===== config.mk =====
export PLATFORM = ihp-sg13g2
export DESIGN_NAME = bbox_sample_sched
export DESIGN_NICKNAME = d
export VERILOG_FILES = /design/src/rtl/bbox_sample_sched.sv
export SDC_FILE = /design/constraint.sdc
export NUM_CORES = 1
export LEC_CHECK = 0
export ABC_AREA = 1
export CELL_PAD_IN_SITES_DETAIL_PLACEMENT = 0
export CELL_PAD_IN_SITES_GLOBAL_PLACEMENT = 1
export CORE_UTILIZATION = 25
export DETAILED_ROUTE_END_ITERATION = 7
export DONT_BUFFER_PORTS = 1
export MAX_ROUTING_LAYER = Metal4
export PLACE_DENSITY = 0.53
export SETUP_SLACK_MARGIN = 0.1
export SLEW_MARGIN = 30
export SYNTH_ARGS = -nofsm -noshare
export SYNTH_HDL_FRONTEND = slang
export SYNTH_SLANG_ARGS = --single-unit

===== constraint.sdc =====
create_clock -name clk -period 3.7 [get_ports clk]
set_clock_uncertainty 0.1 [all_clocks]
set_input_delay 0.185 -clock clk [delete_from_list [all_inputs] [get_ports clk]]
set_output_delay 0.185 -clock clk [all_outputs]
set_load 0.1 [all_outputs]

===== src/rtl/bbox_sample_sched.sv =====
// Per-triangle sample scheduler: latches a triangle and its bounding box, then walks
// the box in raster order at subsample pitch, one sample per unhalted cycle.
module bbox_sample_sched #(
  parameter int unsigned SIGFIG = 24,
  parameter int unsigned RADIX  = 10,
  parameter int unsigned VERTS  = 3,
  parameter int unsigned AXIS   = 3,
  parameter int unsigned COLORS = 3,
  parameter int unsigned SS_LG2 = 2
) (
  input  logic                                   clk,
  input  logic                                   rst,
  input  logic                                   halt_RnnnnH,
  input  logic                                   tri_in_valid_H,
  output logic                                   tri_in_ready_H,
  input  logic [VERTS-1:0][AXIS-1:0][SIGFIG-1:0] tri_in_S,
  input  logic [COLORS-1:0][SIGFIG-1:0]          color_in_U,
  input  logic [1:0][SIGFIG-1:0]                 box_ll_S,
  input  logic [1:0][SIGFIG-1:0]                 box_ur_S,
  output logic [VERTS-1:0][AXIS-1:0][SIGFIG-1:0] tri_R16S,
  output logic [COLORS-1:0][SIGFIG-1:0]          color_R16U,
  output logic [1:0][SIGFIG-1:0]                 sample_R16S,
  output logic                                   validSamp_R16H,
  output logic                                   busy_H
);

  localparam int unsigned STEP = 1 << (RADIX - SS_LG2);
  localparam int unsigned EW   = SIGFIG + 1;
  localparam logic [SIGFIG-1:0]    GRID_MASK = ~SIGFIG'(STEP - 1);
  localparam logic signed [EW-1:0] STEP_E    = EW'(STEP);

  typedef enum logic [0:0] {IDLE, WALK} state_t;

  state_t state_q, state_d;

  logic [VERTS-1:0][AXIS-1:0][SIGFIG-1:0] tri_q;
  logic [COLORS-1:0][SIGFIG-1:0]          color_q;
  logic [SIGFIG-1:0] sx_q, sy_q, sx_d, sy_d;
  logic [SIGFIG-1:0] llx_q, urx_q, ury_q;
  logic              valid_q, valid_d, busy_q;
  logic              load;

  logic signed [EW-1:0] nx, ny;
  logic              x_more, last, ready, accept, degen;
  logic [SIGFIG-1:0] in_llx, in_lly;

  // Widen by one bit so compares near the top of the signed range cannot wrap.
  function automatic logic signed [EW-1:0] sext(input logic [SIGFIG-1:0] v);
    return $signed({v[SIGFIG-1], v});
  endfunction

  assign nx     = sext(sx_q) + STEP_E;
  assign ny     = sext(sy_q) + STEP_E;
  assign x_more = nx <= sext(urx_q);
  assign last   = !x_more && (ny > sext(ury_q));
  assign ready  = rst && !halt_RnnnnH && ((state_q == IDLE) || ((state_q == WALK) && last));
  assign accept = tri_in_valid_H && ready;

  assign in_llx = box_ll_S[0] & GRID_MASK;
  assign in_lly = box_ll_S[1] & GRID_MASK;
  assign degen  = (sext(in_llx) > sext(box_ur_S[0])) || (sext(in_lly) > sext(box_ur_S[1]));

  // Next state and next sample position; accept takes priority over the final step.
  always_comb begin
    state_d = state_q;
    sx_d    = sx_q;
    sy_d    = sy_q;
    valid_d = valid_q;
    load    = 1'b0;
    if (!halt_RnnnnH) begin
      if (accept) begin
        load    = 1'b1;
        sx_d    = in_llx;
        sy_d    = in_lly;
        state_d = degen ? IDLE : WALK;
        valid_d = !degen;
      end else begin
        case (state_q)
          WALK: begin
            if (x_more) begin
              sx_d = SIGFIG'(nx);
            end else if (!last) begin
              sx_d = llx_q;
              sy_d = SIGFIG'(ny);
            end else begin
              state_d = IDLE;
              valid_d = 1'b0;
            end
          end
          default: valid_d = 1'b0;
        endcase
      end
    end
  end

  always_ff @(posedge clk or negedge rst) begin
    if (!rst) state_q <= IDLE;
    else      state_q <= state_d;
  end

  always_ff @(posedge clk or negedge rst) begin
    if (!rst) begin
      tri_q   <= '0;
      color_q <= '0;
      sx_q    <= '0;
      sy_q    <= '0;
      llx_q   <= '0;
      urx_q   <= '0;
      ury_q   <= '0;
      valid_q <= 1'b0;
      busy_q  <= 1'b0;
    end else begin
      sx_q    <= sx_d;
      sy_q    <= sy_d;
      valid_q <= valid_d;
      busy_q  <= (state_d == WALK);
      if (load) begin
        tri_q   <= tri_in_S;
        color_q <= color_in_U;
        llx_q   <= in_llx;
        urx_q   <= box_ur_S[0];
        ury_q   <= box_ur_S[1];
      end
    end
  end

  assign tri_in_ready_H = ready;
  assign tri_R16S       = tri_q;
  assign color_R16U     = color_q;
  assign sample_R16S    = {sy_q, sx_q};
  assign validSamp_R16H = valid_q;
  assign busy_H         = busy_q;

endmodule


# Word-level counts from Yosys, hierarchy flattened

Cells that the tools add are included.

Reductions and logical operators: 14
Eq/ne operators: 5
$mul: 0
Add/sub/neg operators: 2
Divide/modulo/power cells: 0
Order comparisons: 4
Muxes and demuxes: 19
Shift operators: 0
Bitwise logic cells: 2

Operator list:

| operator                                                          | count |
|---|---|
| 24-bit 2-to-1 mux                                                 | 8 |
| 24-bit by 10-bit adder with 25-bit output (second input constant) | 2 |
| 24-bit greater-than comparator                                    | 2 |
| 25-bit by 24-bit greater-than comparator with 1-bit output        | 1 |
| 25-bit by 24-bit less-or-equal comparator with 1-bit output       | 1 |
| 1-bit 2-to-1 mux                                                  | 11 |
| 3-bit by 2-bit != test with 1-bit output (second input constant)  | 2 |
| 3-bit AND reduction                                               | 2 |
| 1-bit logical AND                                                 | 5 |
| 2-bit by 1-bit != test with 1-bit output (second input constant)  | 2 |
| 4-bit AND reduction                                               | 1 |
| 1-bit logical NOT                                                 | 3 |
| 3-bit by 1-bit != test with 1-bit output (second input constant)  | 1 |
| 1-bit logical OR                                                  | 2 |
| 1-bit inverter                                                    | 2 |
| 2-bit nonzero test                                                | 1 |

Bits in writable memories: 0
Logic and storage cells: 65
Output and inout bits: 339
Register bits after elaboration: 402
Input bits: 388
Latch bits: 0
Memory bits (read-only): 0
Memories: 0

# Depth between registers and ports, before layout

Gate-level depths: netlist of the first run.

Depth in word-level cells: 10
Mapped depth: 30
Depth with buffers taken out: 25

# Worst setup path before layout of the first run

Ideal clock, no wire load.

Path type: register to output
From: reg sx_q[8]
To: out tri_in_ready_H
Data required time: 3.415 ns
Arrival time: 2.872 ns
Cell stages (with the launch flop): 22
Path buffers: 3
Setup slack: 0.543 ns
Cell sequence: dfrbpq_1 > buf_8 > nand2_2 > nor3_2 > nand4_1 > nor3_2 > nand3_1 > buf_4 > nor2_2 > nand3_1 > nand3_1 > nand2_2 > nor2_2 > nand2_1 > nand2_1 > nand2_1 > a21oi_2 > buf_8 > nand2_2 > nand2_2 > nand2_1 > nor2b_1

Cells in the longest elaborated chain, start to end: 7

RTL lines:

| what                                                        | RTL line | source |
|---|---|---|
| start: declaration                                          | 38       | `logic [SIGFIG-1:0] sx_q, sy_q, sx_d, sy_d;` |
| start signal: assignment                                    | 105      | `sx_q <= '0;` |
| start signal: assignment                                    | 113      | `sx_q <= sx_d;` |
| 24-bit by 10-bit adder with 25-bit output                   | 52       | `assign nx = sext(sx_q) + STEP_E;` |
| 25-bit by 24-bit less-or-equal comparator with 1-bit output | 54       | `assign x_more = nx <= sext(urx_q);` |
| 1-bit logical NOT                                           | 55       | `assign last = !x_more && (ny > sext(ury_q));` |
| 1-bit logical AND                                           | 55       |  |
| 1-bit logical AND                                           | 56       | `assign ready = rst && !halt_RnnnnH && ((state_q == IDLE) \|\| ((state_q == WALK) && last));` |
| 1-bit logical OR                                            | 56       |  |
| 1-bit logical AND                                           | 56       |  |
| end: declaration                                            | 15       | `output logic tri_in_ready_H,` |

No other way between the ends.

# Worst setup path after layout of the first run

From: reg sy_q[9]
To: reg tri_q, in the netlist tri_R16S[85]

Cells in the longest elaborated chain, start to end: 9

RTL lines:

| what                                                       | RTL line | source |
|---|---|---|
| start: declaration                                         | 38       |  |
| start signal: assignment                                   | 114      | `sy_q <= sy_d;` |
| 24-bit by 10-bit adder with 25-bit output                  | 53       | `assign ny = sext(sy_q) + STEP_E;` |
| 25-bit by 24-bit greater-than comparator with 1-bit output | 55       |  |
| 1-bit logical AND                                          | 55       |  |
| 1-bit logical AND                                          | 56       |  |
| 1-bit logical OR                                           | 56       |  |
| 1-bit logical AND                                          | 56       |  |
| 1-bit logical AND                                          | 57       | `assign accept = tri_in_valid_H && ready;` |
| 1-bit 2-to-1 mux                                           | 71       | `if (accept) begin` |
| 1-bit 2-to-1 mux                                           | 70       | `if (!halt_RnnnnH) begin` |
| end signal: assignment                                     | 118      | `tri_q <= tri_in_S;` |
| end: declaration                                           | 36       | `logic [VERTS-1:0][AXIS-1:0][SIGFIG-1:0] tri_q;` |

No other way between the ends.
A chain may end at the register's enable or synchronous reset.

==> reports/qor.yml, run 1 <==
die_x_um: 389.1
yosys.area.top_type_share_pct: 59.08
drv_slew: 0
setup_viol: 0
synth.avg_cell_area_sq_um: 21.56
gp_congestion: 0.8119
hold_path_class: "primary input to asynchronous set/reset pin"
yosys.area.top_type: "dfrbpq_1"
syn2layout_area_growth_pct: 26.67
std_cell_rows: 93
hpwl_um: 61860
final_common_cell: "dfrbpq_1"
leakage_nw: 5639
grt_pass1_wl_um: 119100
synthTopCellsByArea: "dfrbpq_1 59%, mux2_1 18%, buf_8 3.9%, nand2_1 3.6%, nor2_1 2.2%"
multi_input_area_sq_mm: 0.01075
ys_seq_area_share_pct: 59.08
hold_viol: 38
vdd_drop_max_mv: 4.634
finalSetupTns_ps: 0
place_area_sq_mm: 0.03106
fmax_ghz: 0.3069
insertion_delay_ps: 290
wl_metal2_um: 43920
antenna_found_initial: 0
core_sq_mm: 0.1244
clk_pin_slew_worst_paths_ps: 30
post-route-min-period_ps: 3259
violations: "negative hold slack, max-fanout violations"
yosysUniqueCellTypes: 34
taps: 0
syn_area_sq_mm: 0.03134
initial_utilization_pct: 25.20
vias: 12460
io_buffers: 0
cp.arrival_ps: 3320
syn_inst: 1454
critical_path_peak_fanout: 8
layout_common_cells: "378 x dfrbpq_1, 360 x dlygate4sd3_1, 305 x mux2_1"
wl_metal3_um: 41390
required_ps: 3760
ys_warn_count: 1
die_area_sq_mm: 0.1514
maxSlewHeadroom_pct: 61.93
grt_setup_unrepaired: "false"
finalCritPeriodShare_pct: 88.08
grtUsageTotal_pct: 9.642
cts_tree: "built"
cp-start-kind: "flip-flop"
drt_iter0_drc: 629
seq_area_sq_mm: 0.01852
powerDensity_mw_per_mm2: 252.0
ioPinCount: 727
ys_ff_latch: 378
h-tree-depth: 3
dr.max_layer_used: "Metal4"
crit_type: "flip-flop to flip-flop"
antenna_cells: 0
grt_pass1_vias: 13080
root_buffer: "buf_16"
metal4WireLength_um: 795
cts_sinks: 378
viasPerCell: 6.385
drc: 0
ant_nets: 0
worst_hold_slack_ps: -43.48
layout-drive-gt1-share_pct: 7.070
grt_max_degree: 381
dr.pass1.iters: 4
wl_per_cell_um: 44.11
die_h_um: 389.1
grt-ovfl-total: 0
nets: 2341
drt_wl_total_um: 86110
clk_path_buf_depth: 3
finalInstanceArea_sq_mm: 0.03970
cp-end-kind: "flip-flop"
cts_made_buffers: 57
drv_fanout: 2
worst_pin_slew_ps: 954.6
maxCapViolations: 0
status: "finished, violations left"
fill_cells: 7705
[final timing paths]
kind / start / end / slack, ps / cells after the start
min reg2reg: ury_q[8]$_DFFE_PN0P_ / ury_q[8]$_DFFE_PN0P_ / 190 / 2
max: sy_q[9]$_DFFE_PN0P_ / tri_R16S[85]$_DFFE_PN0P_ / 440 / 26
max in group asynchronous: rst / ury_q[17]$_DFFE_PN0P_ / 2590 / 1
min in group clk: box_ll_S[42] / sy_q[18]$_DFFE_PN0P_ / 60 / 4
min: rst / color_R16U[47]$_DFFE_PN0P_ / -40 / 0
max reg2reg: sy_q[9]$_DFFE_PN0P_ / tri_R16S[85]$_DFFE_PN0P_ / 440 / 26
[metal layers]
metal	vias to the layer above	track usage, %
Metal1	6191	-
Metal2	6162	16.37
Metal3	111	11.94
Metal4	0	0.03571
Metal5	-	-
[worst max-delay path, cell delays in order, from the launching register on]
cell and delay [ps]:
dfrbpq_1 240, nand3_1 110, buf_4 100, nor3_2 90
nand3_1 100, buf_4 100, nor3_2 130, nand4_1 110
buf_1 150, nor2_2 90, nand3_1 150, inv_2 50
nor2_1 60, nand2_1 50, nand2_1 60, nor3_2 60
nor2b_1 130, nor2b_2 50, nand2_2 40, nand2_2 80
nand4_1 90, buf_4 130, buf_8 90, buf_1 170
buf_1 210, buf_1 180, mux2_1 190
[report_power, final]
| part | total [mW] | internal (mW) | switching [mW] |
|---|---|---|---|
| Combinational | 0.827 | 0.344 | 0.483 |
| Sequential | 5.63 | 5.59 | 0.0407 |
| Clock | 3.55 | 2.28 | 1.27 |
| Total | 10.0 | 8.21 | 1.79 |
[state kept, by name (all words and copies together) (netlist names)]
signal / count
busy_H: 1
color_R16U: 72
llx_q: 16
sx_q: 16
sy_q: 16
tri_R16S: 216
urx_q: 24
ury_q: 16
validSamp_R16H: 1
[cells in the mapped netlist (all sizes together)]
cell	count
inv	107
nand2b	21
nand3b	1
tielo	1
a21oi	72
nand4	9
nand2	189
and3	1
a21o	17
nor3	10
xor2	6
o21ai	65
nor4	11
nor2	102
and2	4
dfrbpq	378
mux2	305
a22oi	14
nand3	31
a221oi	3
xnor2	10
buf	80
or4	1
nor2b	16
[what timing repair did]
item	CTS	global route
hold endpoints to repair	375	64
endpoints found under the setup margin	0	299
setup buffers	0	10
hold buffers	317	43
gates resized for setup	0	3
[final cells by class]
type / instances / share of cell area [%]
tie: 16 / 0.2925
clock buffer: 58 / 6.626
inverter: 107 / 1.476
timing repair buffer: 505 / 17.88
multi-input combinational: 888 / 27.09
sequential: 378 / 46.64
[metrics by stage]
stage | power, mW | instances | utilization (%) | setup slack (ps) | hold WS (ps)
floorplan | 6.121 | 1469 | - | 543.4 | 162.3
global placement | 6.219 | 1523 | 24.98 | 222.0 | 170.9
detailed placement | 6.221 | 1523 | 24.98 | 204.1 | 172.4
CTS | 9.971 | 1898 | 31.26 | 197.1 | -109.2
global route | 10.26 | 1952 | 31.93 | 92.41 | 11.37
finish | 10.00 | 1952 | 31.93 | 441.1 | -43.48
[cells by family after synthesis]
| family | after synthesis | share of synthesized area, % |
|---|---|---|
| buffers and inverters | 187 | 6.611 |
| multiplexers | 305 | 17.66 |
| other | 1 | 0.02316 |
| AO/OA/AOI/OAI | 171 | 5.330 |
| flip-flops | 378 | 59.08 |
| XOR/XNOR | 16 | 0.7410 |
| AND/OR/NAND/NOR | 396 | 10.56 |
Note: power is estimated with default switching activity, not from simulation.
==> run 2: changes to the inputs <==
PLACE_DENSITY = 0.51   (was 0.53)
==> reports/qor.yml, run 2 (same netlist as run 1, synthesis figures left out) <==
status: "finished, violations left"  # unchanged
violations: "negative hold slack, max-fanout violations"  # unchanged
cp_slowest_cell: "buf_1"  # was dfrbpq_1
drc: 0  # unchanged
grt_max_degree: 381  # unchanged
cp_slowest_stage_delay_ps: 440  # was 240 ps
r2r_start: "sy_q[8]$_DFFE_PN0P_"  # was sy_q[9]$_DFFE_PN0P_
initial_utilization_pct: 25.20  # unchanged
critical_path_peak_fanout: 8  # unchanged
viasPerCell: 6.241  # was 6.385
drv_fanout: 1  # was 2
vias: 12100  # was 12460
h-tree-depth: 3  # unchanged
fmax_ghz: 0.3072  # was 0.3069 GHz
maxCapViolations: 0  # unchanged
drv_slew: 0  # unchanged
grt_pass1_vias: 13040  # was 13080
gp_congestion: 0.8104  # was 0.8119
powerDensity_mw_per_mm2: 252.8  # was 252.0 mW/mm^2
layout-drive-gt1-share_pct: 7.585  # was 7.070%
grtUsageTotal_pct: 9.598  # was 9.642%
grt-ovfl-total: 0  # unchanged
syn2layout_area_growth_pct: 26.04  # was 26.67%
timing.final.ws_setup_ps: 444.4  # was 441.1 ps
cp-end-kind: "flip-flop"  # unchanged
drt_iter0_drc: 568  # was 629
ioPinCount: 727  # unchanged
clk_pin_slew_worst_paths_ps: 30  # about the same
antenna_found_initial: 0  # unchanged
finalSetupTns_ps: 0  # unchanged
hold_path_class: "primary input to asynchronous set/reset pin"  # unchanged
cp-start-kind: "flip-flop"  # unchanged
cts_tree: "built"  # unchanged
leakage_nw: 5642  # was 5639 nW
core_sq_mm: 0.1244  # unchanged
wl_per_cell_um: 43.47  # was 44.11 um
reg2reg_slack_ps: 440  # about the same
worst_pin_slew_ps: 1002  # was 954.6 ps
vdd_drop_max_mv: 6.096  # was 4.634 mV
die_h_um: 389.1  # unchanged
finalCritPeriodShare_pct: 87.99  # was 88.08%
grt_pass1_wl_um: 118300  # was 119100 um
drt_wl_total_um: 84280  # was 86110 um
ant_nets: 0  # unchanged
setup_viol: 0  # unchanged
nets: 2326  # was 2341
critPathLaunch: "sy_q[8]$_DFFE_PN0P_"  # was sy_q[9]$_DFFE_PN0P_
hpwl_um: 62860  # was 61860 um
io_buffers: 0  # unchanged
dr.pass1.iters: 4  # unchanged
crit_type: "flip-flop to flip-flop"  # unchanged
cts_sinks: 378  # unchanged
grt_setup_unrepaired: "false"  # unchanged
final_common_cell: "dfrbpq_1"  # unchanged
worst_hold_slack_ps: -62.25  # was -43.48 ps
hold_viol: 21  # was 38
cpMostUsedCell: "nand2_1"  # was buf_1
place_ws_ps: 123.2  # was 204.1 ps
cp.arrival_ps: 3310  # was 3320 ps
layout_common_cells: "378 x dfrbpq_1, 354 x dlygate4sd3_1, 305 x mux2_1"  # was 378 x dfrbpq_1, 360 x dlygate4sd3_1, 305 x mux2_1
largest_reg_flops: 216  # unchanged
cts_made_buffers: 57  # unchanged
die_x_um: 389.1  # unchanged
final_util_pct: 31.77  # was 31.93%
fill_cells: 7750  # was 7705
die_area_sq_mm: 0.1514  # unchanged
maxSlewHeadroom_pct: 60.03  # was 61.93%
taps: 0  # unchanged
insertion_delay_ps: 290  # about the same
clk_path_buf_depth: 3  # unchanged
root_buffer: "buf_16"  # unchanged
std_cell_rows: 93  # unchanged
post-route-min-period_ps: 3256  # was 3259 ps
required_ps: 3760  # about the same
-- run 2: layer usage --
metal	vias up	wire, um	global-route usage, %
Metal5	-	0	-
Metal4	0	698	0.06593
Metal3	78	38710	11.58
Metal2	5868	44870	16.64
Metal1	6155	-	-
-- run 2: cell type report --
type	instances	area, sq um	share of cell area (%)
tie	16	116.1	0.2939
antenna	1	5.443	0.01378
multi-input combinational	888	10750	27.22
sequential	378	18520	46.87
clock buffer	58	2631	6.660
inverter	107	586.1	1.483
clock inverter	1	5.443	0.01378
timing repair buffer	490	6889	17.44
-- run 2: worst paths after layout --
| check | endpoint | depth (start not counted) |
|---|---|---|
| setup reg to reg | tri_R16S[69]$_DFFE_PN0P_ | 25 |
| hold reg to reg | ury_q[19]$_DFFE_PN0P_ | 2 |
| hold / removal | tri_R16S[212]$_DFFE_PN0P_ | 0 |
| min in group clk | sy_q[19]$_DFFE_PN0P_ | 4 |
| max in group asynchronous | tri_R16S[22]$_DFFE_PN0P_ | 1 |
| setup / recovery | tri_R16S[69]$_DFFE_PN0P_ | 25 |
-- run 2: what timing repair did --
item | 4_1_cts | 5_1_grt
setup buffers | 0 | 5
hold endpoints to repair | 376 | 53
gates resized for setup | 0 | 15
setup endpoints to repair | 0 | 261
hold buffers | 316 | 38
-- run 2: worst max-delay path: cells and delay by family (launching register included) --
family	cells	cell delay [ps]
simple gates	16	1210
flops	1	180
buf+inv	5	1080
xor+xnor	1	160
compound gates	2	190
mux	1	190
-- run 2: power breakdown --
part | switching (mW) | internal [mW]
Combinational | 0.481 | 0.334
Clock | 1.26 | 2.28
Sequential | 0.0395 | 5.59
-- run 2: through the flow --
step	instances	power [mW]	cell area, sq um	hold WS, ps
detailed placement	1519	6.214	30970	167.9
global placement	1519	6.212	30970	168.5
global route	1938	10.28	39500	1.335
finish	1939	9.986	39500	-62.25
CTS	1894	9.990	38760	-116.9
floorplan	1469	6.121	31450	162.3
==> run 3: changes to the inputs <==
GPL_TIMING_DRIVEN = 0   (was unset)
==> reports/qor.yml, run 3 (same netlist as run 1, synthesis figures left out) <==
status: "finished, violations left"  # unchanged
violations: "max-capacitance violations, max-fanout violations"  # was negative hold slack, max-fanout violations
metal4WireLength_um: 1037  # was 698 um
ant_nets: 0  # unchanged
die_x_um: 389.1  # unchanged
required_ps: 3770  # was 3760 ps
wl_metal3_um: 43440  # was 38710 um
final_common_cell: "dfrbpq_1"  # unchanged
drv_fanout: 1  # unchanged
wl_metal2_um: 50000  # was 44870 um
worst_hold_slack_ps: 10.49  # was -62.25 ps
root_buffer: "buf_16"  # unchanged
clk_pin_slew_worst_paths_ps: 30  # about the same
fmax_ghz: 0.2951  # was 0.3072 GHz
largest_reg_flops: 216  # unchanged
taps: 0  # unchanged
gp_congestion: 0.8218  # was 0.8104
ioPinCount: 727  # unchanged
cp_slowest_stage_delay_ps: 340  # was 440 ps
critical_path_peak_fanout: 8  # unchanged
initial_utilization_pct: 25.20  # unchanged
setup_viol: 0  # unchanged
clk_path_buf_depth: 3  # unchanged
antenna_found_initial: 1  # was 0
nets: 2373  # was 2326
h-tree-depth: 3  # unchanged
layout_common_cells: "370 x dfrbpq_1, 355 x dlygate4sd3_1, 305 x mux2_1"  # was 378 x dfrbpq_1, 354 x dlygate4sd3_1, 305 x mux2_1
cp-start-kind: "flip-flop"  # unchanged
antenna_cells: 0  # was 1
drv_slew: 0  # unchanged
insertion_delay_ps: 290  # about the same
hpwl_um: 70250  # was 62860 um
syn2layout_area_growth_pct: 35.07  # was 26.04%
grtUsageTotal_pct: 10.74  # was 9.598%
timing.final.ws_setup_ps: 311.5  # was 444.4 ps
final_util_pct: 34.04  # was 31.77%
io_buffers: 0  # unchanged
post-route-min-period_ps: 3388  # was 3256 ps
hold_path_class: "primary input to flip-flop"  # was primary input to asynchronous set/reset pin
drc: 0  # unchanged
reg2reg_slack_ps: 310  # was 440 ps
cts_tree: "built"  # unchanged
cp-end-kind: "flip-flop"  # unchanged
worst_pin_slew_ps: 1443  # was 1002 ps
die_area_sq_mm: 0.1514  # unchanged
grt_max_degree: 381  # unchanged
vdd_drop_max_mv: 3.795  # was 6.096 mV
hold_viol: 0  # was 21
seq_area_sq_mm: 0.01853  # was 0.01852 sq mm
core_sq_mm: 0.1244  # unchanged
grt_pass1_wl_um: 129700  # was 118300 um
cp.arrival_ps: 3450  # was 3310 ps
grt-ovfl-total: 0  # unchanged
cts_sinks: 378  # unchanged
drt_wl_total_um: 94480  # was 84280 um
crit_type: "flip-flop to flip-flop"  # unchanged
fill_cells: 7545  # was 7750
cts_made_buffers: 57  # unchanged
vias: 12520  # was 12100
maxCapViolations: 1  # was 0
die_h_um: 389.1  # unchanged
wl_per_cell_um: 47.62  # was 43.47 um
finalCritPeriodShare_pct: 91.58  # was 87.99%
dr.max_layer_used: "Metal4"  # unchanged
grt_setup_unrepaired: "true"  # was false
std_cell_rows: 93  # unchanged
viasPerCell: 6.312  # was 6.241
powerDensity_mw_per_mm2: 238.4  # was 252.8 mW/mm^2
place_ws_ps: -1541  # was 123.2 ps
leakage_nw: 5541  # was 5642 nW
cpMostUsedCell: "buf_16"  # was nand2_1
maxSlewHeadroom_pct: 42.43  # was 60.03%
dr.pass1.iters: 4  # unchanged
layout-drive-gt1-share_pct: 15.37  # was 7.585%
grt_pass1_vias: 13550  # was 13040
drt_iter0_drc: 645  # was 568
multi_input_area_sq_mm: 0.01097  # was 0.01075 sq mm
cp_slowest_cell: "dfrbpq_2"  # was buf_1
[run 3: layer usage]
| metal | up-vias | GRT usage (%) |
|---|---|---|
| Metal1 | 6274 | - |
| Metal2 | 6119 | 18.64 |
| Metal3 | 130 | 12.91 |
| Metal4 | 0 | 0.1264 |
| Metal5 | - | - |
[run 3: through the flow]
stage | power [mW] | instances | setup TNS, ps | area, sq um
2_1_floorplan | 6.121 | 1469 | 0 | 31450
3_3_place_gp | 6.225 | 1469 | -3.755 | 31450
3_5_place_dp | 6.233 | 1524 | -345960 | 31850
4_1_cts | 10.01 | 1926 | 0 | 40330
5_1_grt | 10.36 | 1984 | 0 | 42340
6_report | 10.09 | 1984 | 0 | 42340
[run 3: path summary, 6_finish.rpt]
check	endpoint	cells past startpoint	from
max in group asynchronous	color_R16U[33]$_DFFE_PN0P_	1	rst
min reg2reg	urx_q[22]$_DFFE_PN0P_	2	urx_q[22]$_DFFE_PN0P_
min in group asynchronous	tri_R16S[204]$_DFFE_PN0P_	1	rst
max	llx_q[8]$_DFFE_PN0P_	31	sx_q[8]$_DFFE_PN0P_
max reg2reg	llx_q[8]$_DFFE_PN0P_	31	sx_q[8]$_DFFE_PN0P_
min	sy_q[21]$_DFFE_PN0P_	4	box_ll_S[45]
[run 3: timing repair]
action,CTS,global route
hold buffers,322,33
pin swaps,7,31
gates resized for setup,103,146
setup buffers,22,24
setup endpoints to repair,379,371
cloned,0,0
endpoints found under the hold margin,375,47
[run 3: cell type report]
class                           instances  area share (%)
Buffer                                 80           4.131
Clock buffer                           58           6.214
Inverter                              107           1.389
Multi-Input combinational cell        888           25.92
Sequential cell                       378           43.77
Tie cell                               16          0.2743
Timing Repair Buffer                  457           18.30
[run 3: power breakdown]
group	switching [mW]	total, mW	internal (mW)
Sequential	0.219	5.82	5.60
Clock	1.26	3.55	2.28
Combinational	0.348	0.730	0.382
[run 3: critical path: cells and delay by family, from the launching register on]
| family | cells | cell delay (ps) |
|---|---|---|
| buf+inv | 14 | 1370 |
| simple gates | 14 | 1130 |
| flops | 1 | 340 |
| compound gates | 2 | 180 |
| xor+xnor | 1 | 120 |
